===== src/rtl/poly_pkg.sv =====
// Shared types and elaboration helpers for the poly_reduce fold stage.
package poly_pkg;

  typedef enum logic [2:0] {
    IDLE,
    PRE,
    MUL,
    FIN,
    DONE
  } state_t;

  // Width of the MSB-first bit counter over zeta; never below one bit.
  function automatic int cnt_width(input int n);
    return (n > 1) ? $clog2(n) : 1;
  endfunction

  // Q must sit strictly between 2^(N-1) and 2^N so one conditional subtract
  // fully reduces any N-bit value and any sum of two residues.
  function automatic bit modulus_ok(input int n, input int q);
    return (n >= 2) && (n <= 30) && (q > (1 << (n - 1))) && (q < (1 << n));
  endfunction

endpackage


===== src/rtl/mod_add.sv =====
// Combinational a + b mod Q using one N+1-bit add and a single conditional subtract.
module mod_add #(
  parameter int N = 2,
  parameter int Q = 3
) (
  input  logic [N-1:0] a,
  input  logic [N-1:0] b,
  output logic [N-1:0] sum
);

  localparam logic [N:0] QW = (N+1)'(Q);

  logic [N:0] raw;

  assign raw = {1'b0, a} + {1'b0, b};
  assign sum = (raw >= QW) ? N'(raw - QW) : N'(raw);

endmodule


===== src/rtl/poly_reduce.sv =====
// Folds {p2,p1,p0} modulo (X^2 - zeta) and Q via an N-cycle serial modular multiply.
// Define POLY_REDUCE_SUB_EN to fold modulo (X^2 + zeta) instead.
module poly_reduce
  import poly_pkg::*;
#(
  parameter int N = 2,
  parameter int Q = 3
) (
  input  logic           clk,
  input  logic           rst,
  input  logic           in_valid,
  output logic           in_ready,
  input  logic [3*N-1:0] in_p,
  input  logic [N-1:0]   zeta,
  output logic           out_valid,
  input  logic           out_ready,
  output logic [2*N-1:0] out_c
);

  localparam int          CNT_W = cnt_width(N);
  localparam logic [N-1:0] QN   = N'(Q);

  generate
    if (!modulus_ok(N, Q)) begin : g_bad_modulus
      $error("poly_reduce: Q must satisfy 2^(N-1) < Q < 2^N");
    end
  endgenerate

  state_t           state, state_nxt;
  logic [N-1:0]     p0, p1, p2, zeta_r, acc;
  logic [CNT_W-1:0] cnt;
  logic [N-1:0]     acc_dbl, acc_add, fold_b, fold;

  function automatic logic [N-1:0] pre_red(input logic [N-1:0] x);
    return (x >= QN) ? x - QN : x;
  endfunction

  mod_add #(.N(N), .Q(Q)) u_dbl  (.a(acc),     .b(acc),    .sum(acc_dbl));
  mod_add #(.N(N), .Q(Q)) u_add  (.a(acc_dbl), .b(p2),     .sum(acc_add));
  mod_add #(.N(N), .Q(Q)) u_fold (.a(p0),      .b(fold_b), .sum(fold));

`ifdef POLY_REDUCE_SUB_EN
  // Q - acc lies in [1, Q]; p0 + (Q - acc) < 2Q, so one subtract still suffices.
  assign fold_b = QN - acc;
`else
  assign fold_b = acc;
`endif

  // NOTE: next-state logic assigns its default first so no path leaves it unassigned (no latch).
  always_comb begin
    state_nxt = state;
    case (state)
      IDLE:    if (in_valid) state_nxt = PRE;
      PRE:     state_nxt = MUL;
      MUL:     if (cnt == '0) state_nxt = FIN;
      FIN:     state_nxt = DONE;
      DONE:    if (out_ready) state_nxt = IDLE;
      default: state_nxt = IDLE;
    endcase
  end

  // NOTE: all state uses non-blocking assignments so every register samples pre-edge values.
  always_ff @(posedge clk) begin
    if (rst) begin
      state  <= IDLE;
      p0     <= '0;
      p1     <= '0;
      p2     <= '0;
      zeta_r <= '0;
      acc    <= '0;
      cnt    <= '0;
      out_c  <= '0;
    end else begin
      state <= state_nxt;
      case (state)
        IDLE: if (in_valid) begin
          p2     <= in_p[3*N-1:2*N];
          p1     <= in_p[2*N-1:N];
          p0     <= in_p[N-1:0];
          zeta_r <= zeta;
        end
        PRE: begin
          p0  <= pre_red(p0);
          p1  <= pre_red(p1);
          p2  <= pre_red(p2);
          acc <= '0;
          cnt <= CNT_W'(N - 1);
        end
        MUL: begin
          acc <= zeta_r[cnt] ? acc_add : acc_dbl;
          cnt <= cnt - CNT_W'(1);
        end
        FIN:     out_c <= {p1, fold};
        default: ;
      endcase
    end
  end

  assign in_ready  = (state == IDLE);
  assign out_valid = (state == DONE);

endmodule


===== config.mk =====
export PLATFORM = asap7
export DESIGN_NAME = poly_reduce
export DESIGN_NICKNAME = d
export VERILOG_FILES = /design/src/rtl/poly_pkg.sv /design/src/rtl/mod_add.sv /design/src/rtl/poly_reduce.sv
export SDC_FILE = /design/constraint.sdc
export NUM_CORES = 1
export LEC_CHECK = 0
export BUFFER_PORTS_ARGS = -buffer_cell BUFx2_ASAP7_75t_R
export CORE_ASPECT_RATIO = 1.25
export CORE_MARGIN = 1
export CORE_UTILIZATION = 40
export CORNER = TC
export DETAILED_ROUTE_END_ITERATION = 12
export GPL_TIMING_DRIVEN = 0
export HOLD_SLACK_MARGIN = 2.0
export PLACE_DENSITY = 0.73
export SKIP_LAST_GASP = 1
export SYNTH_ARGS = -nofsm -noshare
export SYNTH_HDL_FRONTEND = slang
export SYNTH_SLANG_ARGS = --single-unit

===== constraint.sdc =====
# times in ps, capacitances in fF
create_clock -name clk -period 200 [get_ports clk]
set_clock_uncertainty 20 [all_clocks]
set_input_delay 30 -clock clk [delete_from_list [all_inputs] [get_ports clk]]
set_output_delay 30 -clock clk [all_outputs]
set_load 0.5 [all_outputs]

== Yosys cells after proc, flatten, opt, wreduce, memory -nomap -nowiden ==
Index checks and enable logic that the tools add are counted.

* Flip-flop bits (word level): 18
* Input port bits: 12
* Output and inout bits: 6
* Word-level logic and storage cells: 64

* $add $sub $neg: 10
* Order comparisons: 7
* Equality and inequality tests: 10
* Muxes and demuxes: 21
* Reduce and logical (&&, ||, !) cells: 8

{| class="wikitable"
|+ Operator list
! cell !! count
|-
| $mux 2 || 10
|-
| $pmux 2 s2 || 4
|-
| $pmux 3 s5 || 1
|-
| $reduce_and 3->1 || 4
|-
| $sub 2x2->2 const B || 6
|-
| $ne 2x2->1 const B || 5
|-
| $add 2x2->3 || 3
|-
| $ge 3x2->1 const B || 3
|-
| $mux 3 || 3
|-
| $eq 3x2->1 const B || 2
|-
| $ge 2x2->1 const B || 3
|-
| $reduce_bool 2->1 || 2
|-
| $eq 3x1->1 const B || 1
|-
| $eq 3x3->1 const B || 1
|-
| $logic_not 3->1 || 1
|-
| $lt 1x2->1 const B || 1
|-
| $mux 1 || 2
|-
| $ne 2x1->1 const B || 1
|-
| $pmux 1 s2 || 1
|-
| $reduce_and 2->1 || 1
|-
| $sub 1x1->1 const B || 1
|}

== Longest topological paths before layout ==
Gate-level depths: netlist (run 1).

* Word-level depth: 8
* Depth in mapped cells: 6
* Mapped depth without buffers: 5

== Modules after synthesis ==
From an unflattened synthesis (run 1), not the netlist that was laid out.

* Cells, all modules: 144
* Area, all modules: 16.650 um^2

{| class="wikitable"
|+ Modules (own cells, without submodules)
! module !! times used !! cells each !! area an instance (um^2) !! sequential area each (um^2)
|-
| poly_reduce || 1 || 102 || 12.801 || 5.249
|-
| mod_add || 3 || 14 || 1.283 || 0.000
|}

== Least setup slack after synthesis (run 1) ==
No wires, ideal clock.

* Path type: register to register
* Start point: register acc[1]
* End point: register acc[0]
* Data arrival time: 182.0 ps
* Required time: 159.1 ps
* Path slack: -22.9 ps
* Stages on the path, launching flop included: 7
* Path buffers: 1
* Path through: DFFHQNx1 BUFx4f INVx2 AND4x1 AOI21x1 OA211x2 OAI21x1

* Word-level cells in the longest chain between the ends: 8
* Elaborated cells on any way between the ends: 10

{| class="wikitable"
|+ RTL lines
! element !! RTL line !! RTL
|-
| start: declaration || poly_reduce.sv:30 || <nowiki>logic [N-1:0] p0, p1, p2, zeta_r, acc;</nowiki>
|-
| start signal: assignment || poly_reduce.sv:90 || <nowiki>acc <= zeta_r[cnt] ? acc_add : acc_dbl;</nowiki>
|-
| $add 2x2->3 * || mod_add.sv:15 || <nowiki>assign raw = {1'b0, a} + {1'b0, b};</nowiki>
|-
| $ge 3x2->1 or $sub 2x2->2 (tied branches) || mod_add.sv:16 || <nowiki>assign sum = (raw >= QW) ? N'(raw - QW) : N'(raw);</nowiki>
|-
| $mux 2 * || mod_add.sv:16 ||
|-
| $add 2x2->3 || mod_add.sv:15 ||
|-
| $ge 3x2->1 or $sub 2x2->2 (tied branches) || mod_add.sv:16 ||
|-
| $mux 2 || mod_add.sv:16 ||
|-
| $mux 2 * || poly_reduce.sv:90 ||
|-
| $pmux 2 s2 * || poly_reduce.sv:75 || <nowiki>case (state)</nowiki>
|}

Every way passes the cells marked *; elsewhere a longest branch is shown, timed or not.
A chain may end at the register's enable or synchronous reset.

== Final worst setup path (run 1) ==
* Start point: register state[0]
* End point: output port out_valid

* Word-level cells in the longest chain between the ends: 1

{| class="wikitable"
|+ RTL lines
! element !! RTL line !! RTL
|-
| start: declaration || poly_reduce.sv:29 || <nowiki>state_t state, state_nxt;</nowiki>
|-
| start signal: assignment || poly_reduce.sv:74 || <nowiki>state <= state_nxt;</nowiki>
|-
| $eq 3x3->1 || poly_reduce.sv:100 || <nowiki>assign out_valid = (state == DONE);</nowiki>
|-
| end: declaration || poly_reduce.sv:15 || <nowiki>output logic out_valid,</nowiki>
|}

Every way passes these cells.

==> qor.yml, run 1 <==
postRouteWirelength_um: 313
syn_nets: 143
post-route-min-period_ps: 234
p_int_w: 0.000197
power.share.combinational_pct: 34.3
critPathKind: "reg -> out"
timing.setup.tns_ps: -440
timing.critical_path.from_type: "register"
routed_wire_length_per_instance_um: 1.44
layout_cell_share_with_drive_strength_beyond_1_pct: 47.0
initial_utilization_pct: 41.6
hold_path.startpoint: "rst"
yosysUniqueCellTypes: 26
core.rowCount: 25
finalHoldViolCount: 0
synthesis.instances: 131
seq_area_frac_synth_pct: 33.6
total_power_w: 0.000281
num-fill-cells: 199
hold_slack_ps: 7.20
critical_path.endpoint_type: "output pin"
fp.coreArea_um2: 37.5
r2r_end: "out_c[0]"
setup-violations-final: 17
globalplace.congestion: 0.489
cts-root-buf: "BUFx2_ASAP7_75t_R"
insertedDiodeCount: 0
path_clk_slew_ps: 33
power.share.clock_pct: 20.8
synthesis.yosys.warnings: 1
first_global_vias: 1243
setup.reg_to_reg.worst_slack_ps: -31
status: "finished with violations"
maxcap_viol_count: 0
synthesis.area_per_instance_um2: 0.119
power_density_nw_per_um2: 13600
drt.antenna.violating_nets: 0
fmax_ghz: 4.28
violated_checks: "negative setup slack"
synth_seq_cells: 18
worst_min_delay_path_class: "in -> reg"
globalRouteTotalUtil_pct: 5.96
grt_start_max_net_pins: 11
clock-sinks: 18
worst_ir_drop_vdd_v: 0.00456
hold_path_depth: 4
drc_errors: 0
grt_remaining_overflow: 0
setup_ws_ps: -33.8
fraction_of_synthesis_flops_using_an_asynchronous_set_or_reset_pin_pct: 0
syn_to_final_growth_pct: 31.8
fp.dieArea_um2: 68.2
drtIter0Drc: 18
switching_share_pct: 29.7
cts_made_buffers: 3
synth_top_flop_cell: "DFFHQNx1_ASAP7_75t_R"
worst_setup_path_startpoint: "state[0]"
fp.dieW_um: 7.59
cts_tree: "built"
detailedRoute.firstPassIterationCount: 2
grt_pass1_wl_um: 525
critical_path_required_ps: 150
finish.net_count: 181
rsz0062_at_grt: "yes"
clk_latency_ps: 46
port_buffers: 15
max-slew-margin-rel_pct: 82.2
post_drt_via_cell_ratio: 5.82
worst_r2r_path_depth: 6
final-max-slew-violation-count: 0
synth_top_area_cell: "DFFHQNx1_ASAP7_75t_R"
power.leakage_nw: 20.8
period_share_pct: 117
clock_path_buffers: 2
detailed_placement_wirelength_estimate_um: 228
worstMarginPinSlew_ps: 57.0
synth.cell_area_um2: 15.6
count_of_h_tree_levels_built_during_cts: 1
die_h_um: 8.99
synth_largest_type_area_fraction_pct: 33.6
routed-via-count: 1268
r2r_start: "state[0]"
min_to: "out_c[1]"
ioPinCount: 18
critPathMaxFanout: 3
p_seq_share_pct: 44.9
critical_path_arrival_ps: 184
net_switching_power_w: 0.0000833
synthTopCellsByArea: "DFFHQNx1_ASAP7_75t_R (34%), AO21x1_ASAP7_75t_R (8.4%), AND2x2_ASAP7_75t_R (6.2%), NAND2x1_ASAP7_75t_R (6.2%), OA211x2_ASAP7_75t_R (6.0%)"
-- timing repair --
| action | CTS | global route |
|---|---|---|
| endpoints found under the setup margin | 17 | 19 |
| hold endpoints to repair | 7 | 0 |
| cloned | 0 | 0 |
| hold buffers | 6 | 0 |
| pin swaps | 5 | 2 |
| resized for setup | 7 | 1 |
| setup buffers | 12 | 0 |
-- cells in the mapped netlist, types with 2 or more instances --
master / instances
OR2x2_ASAP7_75t_R: 4
BUFx3_ASAP7_75t_R: 3
BUFx4f_ASAP7_75t_R: 2
OR3x1_ASAP7_75t_R: 9
AND3x1_ASAP7_75t_R: 2
AND3x2_ASAP7_75t_R: 2
AND2x2_ASAP7_75t_R: 11
AO21x1_ASAP7_75t_R: 15
INVx1_ASAP7_75t_R: 16
OAI21x1_ASAP7_75t_R: 2
NAND2x1_ASAP7_75t_R: 11
OA211x2_ASAP7_75t_R: 8
XNOR2x2_ASAP7_75t_R: 2
OA22x2_ASAP7_75t_R: 2
BUFx2_ASAP7_75t_R: 3
AND4x1_ASAP7_75t_R: 9
AOI21x1_ASAP7_75t_R: 4
DFFHQNx1_ASAP7_75t_R: 18
-- power by group through the flow --
stage                     Sequential (W)  Clock (W)  Combinational [W]
after detailed placement        0.000131          0          0.0000787
final                           0.000126  0.0000585          0.0000962
after global placement          0.000131          0          0.0000776
after global routing            0.000127  0.0000621           0.000100
after floorplan                 0.000130          0          0.0000673
after CTS                       0.000126  0.0000597          0.0000949
-- placed cells by master (no fill, tap or decap) --
master	count
AND4x1_ASAP7_75t_R	9
OA22x2_ASAP7_75t_R	2
DFFHQNx1_ASAP7_75t_R	18
INVx2_ASAP7_75t_R	1
OAI22x1_ASAP7_75t_R	1
AND4x2_ASAP7_75t_R	1
OA211x2_ASAP7_75t_R	8
NAND2x1_ASAP7_75t_R	10
INVx1_ASAP7_75t_R	16
AO21x1_ASAP7_75t_R	15
AND3x1_ASAP7_75t_R	2
OAI21x1_ASAP7_75t_R	2
OR2x2_ASAP7_75t_R	4
BUFx3_ASAP7_75t_R	11
AND2x2_ASAP7_75t_R	10
OR2x4_ASAP7_75t_R	1
BUFx12f_ASAP7_75t_R	1
XNOR2x1_ASAP7_75t_R	1
AOI21x1_ASAP7_75t_R	4
BUFx2_ASAP7_75t_R	26
NAND2x2_ASAP7_75t_R	1
OR3x1_ASAP7_75t_R	9
BUFx4f_ASAP7_75t_R	1
OR4x1_ASAP7_75t_R	1
AND3x2_ASAP7_75t_R	2
AOI211x1_ASAP7_75t_R	1
AND2x4_ASAP7_75t_R	1
XNOR2x2_ASAP7_75t_R	2
BUFx6f_ASAP7_75t_R	7
-- metal layers --
metal / routed length [um] / global-route usage [%] / vias up
M7: 0 / 0 / -
M6: 0 / 0 / 0
M5: 12 / 2.75 / 0
M4: 19 / 1.57 / 18
M3: 170 / 13.2 / 60
M2: 111 / 11.2 / 671
M1: - / - / 519
-- state kept, by name, indices dropped and copies added (netlist names) --
register / flops
p1: 2
cnt: 1
out_c: 4
zeta_r: 2
p2: 2
acc: 2
state: 3
p0: 2
-- worst max-delay path by stage --
stage / to / cells after the start / slack (ps)
2_1_floorplan: acc[0] / 5 / -21
3_3_place_gp: acc[0] / 6 / -26
6_report: out_valid / 4 / -34
3_5_place_dp: acc[0] / 5 / -28
4_1_cts: out_valid / 4 / -33
5_1_grt: out_valid / 4 / -40
-- cell type report --
| cell class | count | area (um^2) | area share, % |
|---|---|---|---|
| tap | 50 | 1.46 | 7.08 |
| inverter | 17 | 0.758 | 3.68 |
| timing repair buffer | 33 | 2.71 | 13.2 |
| clock buffer | 4 | 0.335 | 1.63 |
| buffer | 9 | 1.21 | 5.88 |
| sequential | 18 | 5.25 | 25.5 |
| multi-input combinational | 87 | 8.86 | 43.1 |
-- worst max-delay path: stages (launching register included) --
cell,delay (ps)
DFFHQNx1_ASAP7_75t_R,59
BUFx6f_ASAP7_75t_R,21
BUFx12f_ASAP7_75t_R,16
AND3x1_ASAP7_75t_R,25
BUFx3_ASAP7_75t_R,17
-- cells by family after synthesis --
group,synth area share [%]
compound gates,22.8
buf+inv,10.4
flops,33.6
xor+xnor,3.17
simple gates,30.1
-- per-stage QoR --
step	setup slack [ps]	util, %	instances	cell area [um^2]
after detailed placement	-27.6	48.7	196	18.3
after CTS	-32.8	54.7	218	20.5
after global placement	-26.4	48.7	196	18.3
after floorplan	-20.8	-	131	15.7
after global routing	-39.9	54.8	218	20.6
final	-33.8	54.8	218	20.6
Power figures use the tool's default switching activity.
==> run 2: changes to the inputs <==
Settings changed: SYNTH_HIERARCHICAL from default to 1, SYNTH_MINIMUM_KEEP_SIZE from default to 0.
==> run 2 against run 1 <==
Compared with the run above: the flow still finishes with violations (negative setup slack); synthesized cell count is 9.9% higher; critical path depth up 6; fmax decreased by 36%; combinational power is 47% higher; wire length increased by 6.7%; power rose by 12%; design area rose by 9.3%; global-route usage decreased by 0.059 points; largest cell class unchanged.
==> qor.yml, run 2 <==
ioPinCount: 18  # unchanged
status: "finished with violations"
synth.cell_area_um2: 16.7  # +6.6%
critPathKind: "reg -> reg"
timing.critical_path.from_type: "register"
worst_min_delay_path_class: "in -> reg"
flip_flop_count_of_the_largest_register_all_copies_and_words_added: 4  # unchanged
drt.antenna.violating_nets: 0  # unchanged
drtIter0Drc: 45  # +27
grt_pass1_wl_um: 563  # +7.2%
rsz0062_at_grt: "yes"
drc_errors: 0  # unchanged
num-fill-cells: 202  # +1.5%
finish.net_count: 203  # +12%
first_global_vias: 1333  # +7.2%
routed_wire_length_per_instance_um: 1.39  # -3.5%
detailedRoute.firstPassIterationCount: 2  # unchanged
reg_top3: "out_c x4, state x3"
seq_area_frac_synth_pct: 31.5  # -2.1 points
post_drt_via_cell_ratio: 6.02  # +3.6%
clock-sinks: 18  # unchanged
synthesis.instances: 144  # +9.9%
cts_made_buffers: 3  # unchanged
final-max-slew-violation-count: 0  # unchanged
worst_ir_drop_vdd_v: 0.00542  # +19%
globalRouteTotalUtil_pct: 5.90  # -0.059 points
core.rowCount: 26  # +4.0%
synthTopCellsByArea: "DFFHQNx1_ASAP7_75t_R (32%), OA211x2_ASAP7_75t_R (15%), AND3x1_ASAP7_75t_R (7.9%), AO21x1_ASAP7_75t_R (6.3%), INVx1_ASAP7_75t_R (6.3%)"
synth_top_area_cell: "DFFHQNx1_ASAP7_75t_R"
grt_remaining_overflow: 0  # unchanged
path_clk_slew_ps: 29  # -4 ps
fp.coreArea_um2: 40.2  # +7.0%
maxcap_viol_count: 0  # unchanged
syn_to_final_growth_pct: 35.2
syn_nets: 156  # +9.1%
most_instantiated_library_cell_after_synthesis: "INVx1_ASAP7_75t_R"
period_share_pct: 181  # +65 points
wl_m2_um: 119  # +7.2%
synth_seq_cells: 18  # unchanged
yosysUniqueCellTypes: 26  # unchanged
fp.dieArea_um2: 71.6  # +5.0%
r2r_end: "acc[1]"
top_metal_layer_carrying_routed_signals: "M5"
synth_top_flop_cell: "DFFHQNx1_ASAP7_75t_R"
mostFrequentLayoutCells: "BUFx2_ASAP7_75t_R (26), INVx1_ASAP7_75t_R (21), OA211x2_ASAP7_75t_R (21), DFFHQNx1_ASAP7_75t_R (17), AND3x1_ASAP7_75t_R (15)"
synthesis.yosys.warnings: 35  # +34
insertedDiodeCount: 0  # unchanged
violated_checks: "negative setup slack"
grt_start_max_net_pins: 11  # unchanged
m3_length_um: 187  # +10%
hold_path_depth: 3  # -1
globalplace.congestion: 0.494  # +0.88%
top_register: "out_c"
cts_tree: "built"
power.leakage_nw: 23.5  # +13%
placement.setup.worst_slack_ps: -179  # -152 ps
hold_path.startpoint: "in_p[4]"
min_to: "p2[0]"
finalHoldViolCount: 0  # unchanged
clk_latency_ps: 45  # about the same
setup-violations-final: 16  # -1
critical_path.endpoint_type: "register"
critical_path_required_ps: 224  # +74 ps
yosys-top-cells-count: "INVx1_ASAP7_75t_R (24), OA211x2_ASAP7_75t_R (21), DFFHQNx1_ASAP7_75t_R (18)"
die_h_um: 9.21  # +2.5%
fraction_of_synthesis_flops_using_an_asynchronous_set_or_reset_pin_pct: 0  # unchanged
worst_setup_path_startpoint: "acc[0]"
cts-root-buf: "BUFx2_ASAP7_75t_R"
routed-via-count: 1452  # +15%
worst_r2r_path_depth: 10  # +4
clock_path_buffers: 2  # unchanged
port_buffers: 17  # +2
placed_cells: 213  # +8.7%
setup_ws_ps: -163  # -129 ps
count_of_h_tree_levels_built_during_cts: 1  # unchanged
r2r_start: "acc[0]"
final_common_cell: "BUFx2_ASAP7_75t_R"
critical_path_arrival_ps: 387  # +203 ps
synth_largest_type_area_fraction_pct: 31.5  # -2.1 points
m4RoutedLength_um: 21  # +11%
fp.dieW_um: 7.77  # +2.4%
max-slew-margin-rel_pct: 84.4  # +2.2 points
power_density_nw_per_um2: 14000  # +2.5%
detailed_placement_wirelength_estimate_um: 241  # +5.7%
initial_utilization_pct: 41.4  # -0.15 points
timing.setup.tns_ps: -688  # -248 ps
setup.reg_to_reg.worst_slack_ps: -163  # -132 ps
postRouteWirelength_um: 334  # +6.7%
worstMarginPinSlew_ps: 49.9  # -7.06 ps
fmax_ghz: 2.76  # -36%
post-route-min-period_ps: 363  # +129 ps
synthesis.area_per_instance_um2: 0.116  # -3.0%
layoutNonFillerInstCount: 241  # +11%
critPathMaxFanout: 9  # +6
layout_cell_share_with_drive_strength_beyond_1_pct: 55.0  # +8.0 points
==> run 2: changes by cell type in the layout (fill, tap and decap cells not counted), sizes merged, moves of 6 or more <==
| cell | delta |
|---|---|
| AND3 | +13 |
| OA211 | +13 |
| AND4 | -8 |
| INV | +8 |
| NOR2 | +8 |
| NAND2 | -6 |
==> run 2: how the worst max path moves through the flow <==
stage	endpoint	cells after the start
after detailed placement	acc[0]	9
final	acc[1]	10
after floorplan	acc[0]	9
after global routing	acc[1]	10
after CTS	acc[1]	10
after global placement	acc[0]	9
==> run 2: layer usage <==
layer / vias up / global-route usage, %
M7: - / 0
M6: 0 / 0
M5: 0 / 1.28
M4: 9 / 1.96
M3: 75 / 13.3
M2: 777 / 11.7
M1: 591 / -
==> run 2: cell type report <==
cell class	count	area, um^2	share of cell area (%)
inverters	25	1.18	5.25
multi-input cells	97	10.1	44.8
clock buffers	3	0.219	0.972
well taps	52	1.52	6.74
repair buffers	41	3.65	16.2
plain buffers	5	0.598	2.66
flip-flops and latches	18	5.26	23.4
==> run 2: power by group <==
part	switching (W)	internal, W
clock network	0.0000317	0.0000157
registers	0.00000579	0.000120
logic	0.0000626	0.0000788
total	0.000100	0.000214
==> run 2: logic make-up after synthesis <==
kind of cell    Yosys count  synth area share [%]
compound gates           40                  26.2
xor+xnor                  3                  2.89
buf+inv                  30                  9.89
flops                    18                  31.5
simple gates             53                  29.5
==> run 2: per-stage QoR <==
stage / total power [W] / instance area [um^2] / hold slack, ps / util, %
2_1_floorplan: 0.000225 / 16.8 / 4.71 / -
3_3_place_gp: 0.000238 / 19.5 / 29.1 / 48.6
3_5_place_dp: 0.000241 / 19.5 / 29.8 / 48.6
4_1_cts: 0.000308 / 22.1 / 2.54 / 55.0
5_1_grt: 0.000322 / 22.5 / 2.63 / 56.0
6_report: 0.000314 / 22.5 / 3.32 / 56.0
==> run 2: repair_timing <==
action	in CTS	in global routing
pin swaps	7	8
hold endpoints to repair	6	1
cloned	2	0
setup buffers	14	2
setup endpoints to repair	18	18
hold buffers	6	1
resized for setup	12	3
==> run 2: critical path, cell delays in order, from the launching register on <==
cell	delay [ps]
DFFHQNx1_ASAP7_75t_R	61
INVx3_ASAP7_75t_R	18
BUFx6f_ASAP7_75t_R	23
OA211x2_ASAP7_75t_R	31
OR3x2_ASAP7_75t_R	44
XOR2x2_ASAP7_75t_R	30
AND2x2_ASAP7_75t_R	19
OR3x1_ASAP7_75t_R	27
OA211x2_ASAP7_75t_R	35
AO21x1_ASAP7_75t_R	22
OA211x2_ASAP7_75t_R	30
==> run 3: changes to the inputs <==
Settings changed: SETUP_SLACK_MARGIN from default to 50.0.
==> run 3 against run 2 <==
Compared with the run above: the flow still finishes with violations (negative setup slack); fmax increased by 0.17%; power increased by 3.2%; via count is 4.1% lower; die area unchanged; largest power group unchanged; highest routed layer unchanged.
==> qor.yml, run 3 (synthesis gave the netlist of run 2 again) <==
clock-sinks: 18  # unchanged
reg_top3: "out_c x4, state x3"
critPathKind: "reg -> reg"
worstMarginPinSlew_ps: 48.5  # -1.42 ps
critical_path.endpoint_type: "register"
power.share.clock_pct: 16.8  # +1.7 points
initial_utilization_pct: 41.4  # unchanged
grt_remaining_overflow: 0  # unchanged
max-slew-margin-rel_pct: 84.8  # +0.44 points
postLayoutCellArea_um2: 23.3  # +3.5%
clk_latency_ps: 46  # about the same
flip_flop_count_of_the_largest_register_all_copies_and_words_added: 4  # unchanged
fmax_ghz: 2.76  # +0.17%
drc_errors: 0  # unchanged
maxcap_viol_count: 0  # unchanged
syn_to_final_growth_pct: 39.9
finalHoldViolCount: 0  # unchanged
grt_start_max_net_pins: 12  # +1
insertedDiodeCount: 0  # unchanged
fp.dieW_um: 7.77  # unchanged
port_buffers: 17  # unchanged
mostFrequentLayoutCells: "BUFx2_ASAP7_75t_R (24), BUFx3_ASAP7_75t_R (22), INVx1_ASAP7_75t_R (21), OA211x2_ASAP7_75t_R (21), DFFHQNx1_ASAP7_75t_R (17)"
hold_slack_ps: 7.56  # +4.23 ps
setup_ws_ps: -162  # +0.609 ps
final_common_cell: "BUFx2_ASAP7_75t_R"
net_switching_power_w: 0.000103  # +2.6%
finish.net_count: 209  # +3.0%
drt.antenna.violating_nets: 0  # unchanged
switching_share_pct: 31.6  # -0.18 points
detailedRoute.firstPassIterationCount: 3  # +1
area_of_all_sequential_standard_cells_um2: 5.26  # unchanged
clock_path_buffers: 2  # unchanged
cts_made_buffers: 3  # unchanged
fp.dieArea_um2: 71.6  # unchanged
placedInstanceArea_um2: 19.6  # +0.37%
grt_pass1_wl_um: 582  # +3.4%
m4RoutedLength_um: 24  # +14%
worst_ir_drop_vdd_v: 0.00795  # +47%
num-fill-cells: 188  # -6.9%
worst_min_delay_path_class: "in -> reg"
routed_wire_length_per_instance_um: 1.39  # +0.38%
wl_m2_um: 116  # -2.5%
detailed_placement_wirelength_estimate_um: 236  # -2.2%
period_share_pct: 181  # -0.30 points
setup-violations-final: 17  # +1
die_h_um: 9.21  # unchanged
power.leakage_nw: 25.2  # +7.1%
status: "finished with violations"
first_global_vias: 1393  # +4.5%
critPathMaxFanout: 11  # +2
layout_cell_share_with_drive_strength_beyond_1_pct: 56.6  # +1.6 points
final-max-slew-violation-count: 0  # unchanged
ioPinCount: 18  # unchanged
critical_path_required_ps: 228  # +4 ps
power_density_nw_per_um2: 13900  # -0.32%
count_of_h_tree_levels_built_during_cts: 1  # unchanged
violated_checks: "negative setup slack"
globalRouteTotalUtil_pct: 6.23  # +0.33 points
combined_area_of_the_multi_input_logic_cells_um2: 10.2  # +1.2%
cts-root-buf: "BUFx2_ASAP7_75t_R"
post_drt_via_cell_ratio: 5.61  # -6.8%
critical_path_arrival_ps: 390  # +3 ps
layoutNonFillerInstCount: 248  # +2.9%
post-route-min-period_ps: 362  # -0.609 ps
top_register: "out_c"
p_int_w: 0.000222  # +3.4%
timing.critical_path.from_type: "register"
p_seq_share_pct: 38.7  # -1.2 points
power.share.combinational_pct: 44.5  # -0.5 points
core.rowCount: 26  # unchanged
placed_cells: 213  # unchanged
drtIter0Drc: 18  # -60%
routed-via-count: 1392  # -4.1%
m3_length_um: 195  # +4.3%
globalplace.congestion: 0.486  # -1.5%
rsz0062_at_grt: "yes"
path_clk_slew_ps: 33  # +4 ps
cts_tree: "built"
fp.coreArea_um2: 40.2  # unchanged
postRouteWirelength_um: 345  # +3.3%
[run 3: worst max-delay path: stages (launching register included)]
cell                  delay [ps]
DFFHQNx1_ASAP7_75t_R          61
INVx3_ASAP7_75t_R             25
XOR2x2_ASAP7_75t_R            32
AND2x2_ASAP7_75t_R            19
OR3x2_ASAP7_75t_R             41
XOR2x2_ASAP7_75t_R            30
AND2x2_ASAP7_75t_R            19
OR3x1_ASAP7_75t_R             28
OA211x2_ASAP7_75t_R           36
AO21x1_ASAP7_75t_R            22
OA211x2_ASAP7_75t_R           30
[run 3: path summary, 6_finish.rpt]
kind              cells after the start         to  slack (ps)     from
setup reg to reg                     10     acc[1]        -162   acc[1]
setup / recovery                     10     acc[1]        -162   acc[1]
hold reg to reg                       1      p2[1]          50    p2[0]
hold / removal                        3  zeta_r[1]           8  zeta[1]
[run 3: power by group through the flow]
stage	logic [W]	registers, W	clock network, W
6_report	0.000144	0.000126	0.0000544
3_5_place_dp	0.000111	0.000131	0
4_1_cts	0.000136	0.000125	0.0000544
5_1_grt	0.000150	0.000126	0.0000576
2_1_floorplan	0.0000956	0.000130	0
3_3_place_gp	0.000108	0.000131	0
[run 3: area by class of cell]
type                            count  area share, %
Multi-Input combinational cell     97           43.8
Sequential cell                    18           22.6
Timing Repair Buffer               47           18.2
Tap cell                           52           6.51
Inverter                           25           5.07
Buffer                              5           2.57
Clock buffer                        4           1.25
[run 3: routing by layer]
metal,track usage (%),vias to the layer above,part of all wire [%]
M7,0,-,0
M6,0,0,0
M5,1.86,0,2.6
M4,1.96,11,7.0
M3,13.9,51,57
M2,12.2,726,34
M1,-,604,-
[run 3: per-stage QoR]
step / TNS [ps] / total power [W] / setup slack (ps) / util [%]
5_1_grt: -794 / 0.000334 / -170 / 58.0
3_5_place_dp: -625 / 0.000242 / -179 / 48.8
2_1_floorplan: -495 / 0.000226 / -163 / -
6_report: -697 / 0.000324 / -162 / 58.0
4_1_cts: -673 / 0.000316 / -162 / 56.2
3_3_place_gp: -588 / 0.000239 / -174 / 48.8
[run 3: what timing repair did]
| item | CTS | global route |
|---|---|---|
| endpoints found under the hold margin | 8 | 0 |
| pin swaps | 6 | 6 |
| setup buffers | 16 | 5 |
| hold buffers | 8 | 0 |
| gates cloned | 2 | 0 |
| setup endpoints to repair | 24 | 24 |
| resized for setup | 16 | 4 |
